File: src/rtl/bp_pkg.sv
// Shared definitions for the branch predictor: direction counter encodings,
// counter reset/allocate values, and PC index/tag extraction helpers.
// Helpers return 32-bit values; callers cast them down to their own field widths.
package bp_pkg;

  // Strongly-not-taken: all zeros at any counter width.
  function automatic logic [31:0] cnt_snt();
    return 32'd0;
  endfunction

  // Weakly-not-taken: 0 followed by all ones.
  function automatic logic [31:0] cnt_wnt(input int cnt_w);
    return 32'((64'd1 << (cnt_w - 1)) - 64'd1);
  endfunction

  // Weakly-taken: 1 followed by all zeros.
  function automatic logic [31:0] cnt_wt(input int cnt_w);
    return 32'(64'd1 << (cnt_w - 1));
  endfunction

  // Strongly-taken: all ones.
  function automatic logic [31:0] cnt_st(input int cnt_w);
    return 32'((64'd1 << cnt_w) - 64'd1);
  endfunction

  // Counter value after reset or clear.
  function automatic logic [31:0] cnt_reset_val(input int cnt_w);
    return cnt_wnt(cnt_w);
  endfunction

  // Counter value for a freshly allocated entry.
  function automatic logic [31:0] cnt_alloc_val(input int cnt_w);
    return cnt_wt(cnt_w);
  endfunction

  // Table index: word-aligned PC bits directly above the byte offset.
  function automatic logic [31:0] pc_index(input logic [63:0] pc, input int idx_w);
    logic [63:0] mask;
    mask = (64'd1 << idx_w) - 64'd1;
    return 32'((pc >> 2) & mask);
  endfunction

  // Tag: the PC bits directly above the index field.
  function automatic logic [31:0] pc_tag(input logic [63:0] pc, input int idx_w,
                                         input int tag_w);
    logic [63:0] mask;
    mask = (64'd1 << tag_w) - 64'd1;
    return 32'((pc >> (idx_w + 2)) & mask);
  endfunction

endpackage

File: src/rtl/bp_sat_cnt.sv
// Saturating up/down direction counter (combinational next-value only).
// Holds at all-ones when incrementing and at zero when decrementing.
module bp_sat_cnt
  import bp_pkg::*;
#(
  parameter int W = 2
) (
  input  logic [W-1:0] cnt,
  input  logic         inc,
  output logic [W-1:0] cnt_nxt
);

  localparam logic [W-1:0] CNT_MAX = W'(cnt_st(W));
  localparam logic [W-1:0] CNT_MIN = W'(cnt_snt());

  // Step toward taken or not-taken, refusing to wrap at either end.
  always_comb begin
    cnt_nxt = cnt;
    if (inc) begin
      if (cnt != CNT_MAX) cnt_nxt = cnt + W'(1);
    end else begin
      if (cnt != CNT_MIN) cnt_nxt = cnt - W'(1);
    end
  end

endmodule

File: src/rtl/branch_predictor.sv
// Direct-mapped BTB with per-entry saturating direction counters.
// Lookup is combinational on the current table; updates and clears take
// effect at the rising edge, so a same-cycle lookup sees pre-update contents.
// Optional statistics counters are compiled in when BP_STATS_EN is defined.
module branch_predictor
  import bp_pkg::*;
#(
  parameter int ENTRIES = 16,
  parameter int TAG_W   = 8,
  parameter int CNT_W   = 2,
  parameter int PC_W    = 32
) (
  input  logic            clk_i,
  input  logic            rst_i,
  input  logic [PC_W-1:0] lkp_pc_i,
  output logic            pred_hit_o,
  output logic            pred_taken_o,
  output logic [PC_W-1:0] pred_next_pc_o,
  input  logic            upd_valid_i,
  input  logic [PC_W-1:0] upd_pc_i,
  input  logic            upd_taken_i,
  input  logic [PC_W-1:0] upd_target_i,
  input  logic            clr_i,
  output logic            mispred_o
`ifdef BP_STATS_EN
  ,
  output logic [31:0]     stat_upd_o,
  output logic [31:0]     stat_mispred_o
`endif
);

  localparam int IDX_W = $clog2(ENTRIES);
  localparam logic [CNT_W-1:0] CNT_RST   = CNT_W'(cnt_reset_val(CNT_W));
  localparam logic [CNT_W-1:0] CNT_ALLOC = CNT_W'(cnt_alloc_val(CNT_W));

  logic             valid_q [ENTRIES];
  logic [TAG_W-1:0] tag_q   [ENTRIES];
  logic [PC_W-1:0]  tgt_q   [ENTRIES];
  logic [CNT_W-1:0] cnt_q   [ENTRIES];

  logic [IDX_W-1:0] lkp_idx;
  logic [TAG_W-1:0] lkp_tag;
  logic [IDX_W-1:0] upd_idx;
  logic [TAG_W-1:0] upd_tag;
  logic             upd_hit;
  logic             upd_old_taken;
  logic             upd_mispred;
  logic [CNT_W-1:0] upd_cnt;
  logic [CNT_W-1:0] upd_cnt_nxt;

  // Fetch-side prediction from the table as it stands this cycle.
  always_comb begin
    lkp_idx        = IDX_W'(pc_index(64'(lkp_pc_i), IDX_W));
    lkp_tag        = TAG_W'(pc_tag(64'(lkp_pc_i), IDX_W, TAG_W));
    pred_hit_o     = valid_q[lkp_idx] && (tag_q[lkp_idx] == lkp_tag);
    pred_taken_o   = pred_hit_o && cnt_q[lkp_idx][CNT_W-1];
    pred_next_pc_o = pred_taken_o ? tgt_q[lkp_idx] : lkp_pc_i + PC_W'(4);
  end

  // Re-predict the resolving branch from the old table to detect a mispredict.
  always_comb begin
    upd_idx       = IDX_W'(pc_index(64'(upd_pc_i), IDX_W));
    upd_tag       = TAG_W'(pc_tag(64'(upd_pc_i), IDX_W, TAG_W));
    upd_hit       = valid_q[upd_idx] && (tag_q[upd_idx] == upd_tag);
    upd_old_taken = upd_hit && cnt_q[upd_idx][CNT_W-1];
    upd_cnt       = cnt_q[upd_idx];
    upd_mispred   = (upd_old_taken != upd_taken_i) ||
                    (upd_old_taken && upd_taken_i && (tgt_q[upd_idx] != upd_target_i));
  end

  bp_sat_cnt #(.W(CNT_W)) u_sat_cnt (
    .cnt     (upd_cnt),
    .inc     (upd_taken_i),
    .cnt_nxt (upd_cnt_nxt)
  );

  // Table state: train on hits, allocate on taken misses; clear beats update.
  always_ff @(posedge clk_i or posedge rst_i) begin
    if (rst_i) begin
      for (int i = 0; i < ENTRIES; i++) begin
        valid_q[i] <= 1'b0;
        tag_q[i]   <= '0;
        tgt_q[i]   <= '0;
        cnt_q[i]   <= CNT_RST;
      end
    end else if (clr_i) begin
      for (int i = 0; i < ENTRIES; i++) begin
        valid_q[i] <= 1'b0;
        cnt_q[i]   <= CNT_RST;
      end
    end else if (upd_valid_i) begin
      if (upd_hit) begin
        cnt_q[upd_idx] <= upd_cnt_nxt;
        if (upd_taken_i) tgt_q[upd_idx] <= upd_target_i;
      end else if (upd_taken_i) begin
        valid_q[upd_idx] <= 1'b1;
        tag_q[upd_idx]   <= upd_tag;
        tgt_q[upd_idx]   <= upd_target_i;
        cnt_q[upd_idx]   <= CNT_ALLOC;
      end
    end
  end

  // One-cycle mispredict pulse for the update accepted at this edge.
  always_ff @(posedge clk_i or posedge rst_i) begin
    if (rst_i) mispred_o <= 1'b0;
    else       mispred_o <= upd_valid_i && !clr_i && upd_mispred;
  end

`ifdef BP_STATS_EN
  // Running totals of accepted updates and mispredict pulses; clear zeroes them.
  always_ff @(posedge clk_i or posedge rst_i) begin
    if (rst_i) begin
      stat_upd_o     <= '0;
      stat_mispred_o <= '0;
    end else if (clr_i) begin
      stat_upd_o     <= '0;
      stat_mispred_o <= '0;
    end else if (upd_valid_i) begin
      stat_upd_o <= stat_upd_o + 32'd1;
      if (upd_mispred) stat_mispred_o <= stat_mispred_o + 32'd1;
    end
  end
`endif

endmodule

File: config.mk
export PLATFORM = ihp-sg13g2
export DESIGN_NAME = branch_predictor
export DESIGN_NICKNAME = d
export VERILOG_FILES = /design/src/rtl/bp_pkg.sv /design/src/rtl/bp_sat_cnt.sv /design/src/rtl/branch_predictor.sv
export SDC_FILE = /design/constraint.sdc
export NUM_CORES = 2
export LEC_CHECK = 0
export ABC_AREA = 1
export BUFFER_PORTS_ARGS = -buffer_cell sg13g2_buf_2
export CAP_MARGIN = 20
export CORE_ASPECT_RATIO = 0.6
export CORE_MARGIN = 24
export CORE_UTILIZATION = 40
export DETAILED_ROUTE_END_ITERATION = 16
export PLACE_DENSITY = 0.67
export SYNTH_ARGS = -nofsm -noshare
export SYNTH_HDL_FRONTEND = slang
export SYNTH_SLANG_ARGS = --single-unit
File: constraint.sdc
create_clock -name clk_i -period 25.8 [get_ports clk_i]
set_clock_uncertainty 0.2 [all_clocks]
set_input_delay 2.58 -clock clk_i [delete_from_list [all_inputs] [get_ports clk_i]]
set_output_delay 2.58 -clock clk_i [all_outputs]
set_load 0.02 [all_outputs]
==> reports/qor.txt <==
========================================================================================
Slowest CP cell                                                                   nor2_1
CTS tree                                                                           built
Share of total power in the clock network                                          31.9%
Area overhead of the layout relative to synthesis                                  11.3%
Unrepaired setup endpoints after global routing                                       no
H-tree level count                                                                     4
Launching instance or port of the critical path                              lkp_pc_i[5]
Endpoint required time on the critical path                                    23,020 ps
Leak Pwr                                                                         6.10 µW
Final period util                                                                  37.3%
Critical path capture point type                                             output port
Final ANT Viol Nets                                                                    0
Crit. path cell count                                                                 18
Reg clk slew, reported paths                                                       20 ps
Fill count                                                                         9,929
Failing checks                                                              max-fanout violations
Number of max-slew violations in the final report                                      0
Launching element type of the critical path                                    input pin
Actual transition at the worst max-transition pin                                1070 ps
Via/cell ratio                                                                      7.42
Total half-perimeter wirelength after legalization and detailed placement     158,000 µm
Slowest stage delay, CP                                                           530 ps
Hold Vio Cnt, Final                                                                    0
X dimension of the die                                                            578 µm
Critical path endpoint                                                      pred_next_pc_o[2]
Well-Tap Cells                                                                         0
Setup slack after layout                                                       16,180 ps
Internal Dissipation                                                             2440 µW
Reg2Reg Depth                                                                         10
Buffers and inverters on the worst path                                                9
First-pass iteration count of the detailed router                                      7
Number of maximum-capacitance constraint violations                                    0
Pins over their fanout limit                                                           1
Post-CTS repair timing setup buffer count                                              0
Gates resized, CTS repair                                                              0
Worst R2R Setup Slack                                                          22,490 ps
Sum of Metal3 wire segment lengths after detailed routing                     108,000 µm
Amount of wire on Metal4 after detailed routing                                12,400 µm
Wire length the detailed router placed on Metal2                               82,300 µm
Highest-count cells in the layout ignoring fill and taps                    a21oi_1, buf_1, dfrbpq_1
Largest net degree at the start of global routing                                     17
Residual DRC count                                                                     0
Root buffer selected by CTS                                                       buf_16
Cells traversed along the worst timing path                                 buf_2 -> inv_1 -> buf_1 -> nor2_1 -> buf_1 -> inv_1 -> a221oi_1 -> a221oi_1 -> xnor2_1 -> nand3_1 -> nor2_1 -> nand2_1 -> inv_1 -> buf_1 -> buf_1 -> o21ai_1 -> o21ai_1 -> buf_2
Number of standard cells after synthesis                                           4,569
Worst Path Class, Setup                                                     input pin to output port
Pwr/cell area                                                                41.1 nW/µm²
Routed wire length                                                            204,000 µm
Beginning of the worst register-to-register path                              tgt_q[124]
Portion of the post-synthesis area used by sequential elements                     50.0%
Wire length of the first global-routing pass                                  292,000 µm
Number of top-level pins                                                             136
Kind of cell with the highest combined delay on the critical path           buffers and inverters
Clock Path Buffers                                                                     3
Detailed Route Iter0 Violations                                                    3,005
Total Die Area                                                               212,000 µm²
Number of antenna violations at the first check in global routing                      0
Syn Std Cell Area                                                             67,500 µm²
Average routed wire per standard cell                                            40.5 µm
Flop pwr share                                                                     57.4%
Sw frac                                                                            20.8%
Tightest slew margin relative to the limit                                         57.4%
Number of buffers inserted by hold repair at cts                                       0
TritonCTS Sinks                                                                      689
Worst r2r dst                                                                  mispred_o
Number of I/O port buffers                                                           115
Post-Syn Area per Cell                                                          14.8 µm²
Fraction of layout instances using a drive strength above 1                        4.82%
Synth Flop Type                                                                 dfrbpq_1
Mapped Nets                                                                        4,670
Routability congestion estimate from global placement                              0.518
Worst hold margin                                                                 104 ps
Number of rows in the core area                                                       83
Area of the core region                                                      166,000 µm²
Net switching component of the power                                              641 µW
Cell repeated most along the worst path                                            buf_1
GRT overflow                                                                           0
Worst VDD drop                                                                   1.21 mV
Via count of the first global-routing pass                                         36.8k
Distinct cells, synth                                                                 33
Upper clock frequency limit                                                      104 MHz
Area taken by flip-flops and latches                                          33,800 µm²
Largest fanout of any net on the critical path                                         8
Total global-route track usage                                                     12.0%
Synthesis warning total                                                                1
Comb power frac                                                                    10.6%
Die Y-Extent                                                                      366 µm
Total Neg Setup Slack                                                               0 ps
Kind of path behind the tightest hold check                                 register to register
Initial Utilization                                                                40.6%
Latest clock arrival within the worst-skew pair                                   360 ps
Final setup vio count                                                                  0
Pre-CTS setup slack                                                            16,340 ps
Power, Total                                                                     3090 µW
Total clock buffers created by CTS                                                   104
Post-route minimum period                                                        9620 ps
Combined area of the multi-input logic cells                                  28,800 µm²
Most frequent standard cell in the layout excluding fill and tap cells           a21oi_1
Register bit total from synthesis                                                    689
Critical path data arrival time                                                  6840 ps
# nets final                                                                       5,117
Via count                                                                          37.3k
Outcome                                                                     finished with violations
Post-route core utilization                                                        45.2%
========================================================================================
==> stage by stage <==
step                cell area [µm²]  cells
floorplan                     67500   4569
global placement              69900   4910
detailed placement            69900   4910
CTS                           75100   5025
global route                  75100   5025
finish                        75100   5026
==> synthesized netlist by cell type, types with 14 or more instances <==
cell type	count	area (µm²)
nor4_1	22	240
nand2_1	420	3050
dfrbpq_1	689	33800
buf_2	80	726
a22oi_1	451	4890
and2_1	21	191
nand2b_1	122	1110
xnor2_1	29	421
a21oi_1	734	6660
o21ai_1	479	4350
a221oi_1	76	1100
or4_1	28	406
nand4_1	14	152
nand3_1	182	1650
nor2_1	545	3960
inv_1	242	1320
buf_1	374	2710
==> registers in the layout (all words and copies together), names as in the netlist <==
name       cells
cnt_q         32
mispred_o      1
tag_q        128
tgt_q        512
valid_q       16
==> worst reg2reg max path: cells and delay by family, from the launching register on <==
family / cells / stage delay (ps)
DFF: 1 / 210
AOI/OAI and AO/OA: 3 / 310
and+or+nand+nor: 7 / 2450
==> routing by layer <==
metal | track usage, % | vias up | part of all wire [%]
Metal5 | 0.194 | - | 0.75
Metal4 | 0.753 | 105 | 6.1
Metal3 | 23.3 | 1945 | 53
Metal2 | 24.0 | 17800 | 40
Metal1 | - | 17400 | -
==> how the worst min path moves through the flow <==
stage | startpoint | endpoint | slack, ps | depth (start not counted)
2_1_floorplan | valid_q[5] | valid_q[5] | 70 | 2
3_3_place_gp | tag_q[0] | tag_q[0] | 90 | 2
3_5_place_dp | tag_q[55] | tag_q[55] | 90 | 2
4_1_cts | tag_q[55] | tag_q[55] | 100 | 2
5_1_grt | tag_q[127] | tag_q[127] | 110 | 2
6_report | valid_q[11] | valid_q[11] | 100 | 2
==> power groups by stage <==
stage,sequential [µW],clock [µW],combinational (µW)
after CTS,1770,978,318
after detailed placement,1780,0,317
after global routing,1780,1010,359
after floorplan,1810,0,221
final,1770,987,328
after global placement,1780,0,307
==> cell type report <==
cell class | count | share of cell area (%)
Sequential cell | 689 | 45.0
Clock buffer | 114 | 6.89
Clock inverter | 1 | 0.00725
Inverter | 245 | 1.78
Timing Repair Buffer | 806 | 8.07
Antenna cell | 1 | 0.00725
Multi-Input combinational cell | 3170 | 38.3
==> cells by family after synthesis <==
family | count (synthesis) | synth area share, %
flip-flops | 689 | 50.0
XOR/XNOR | 31 | 0.667
buffers and inverters | 710 | 7.36
AO/OA/AOI/OAI | 1748 | 25.4
multiplexers | 4 | 0.108
AND/OR/NAND/NOR | 1387 | 16.5
(Power assumes the default switching activity.)
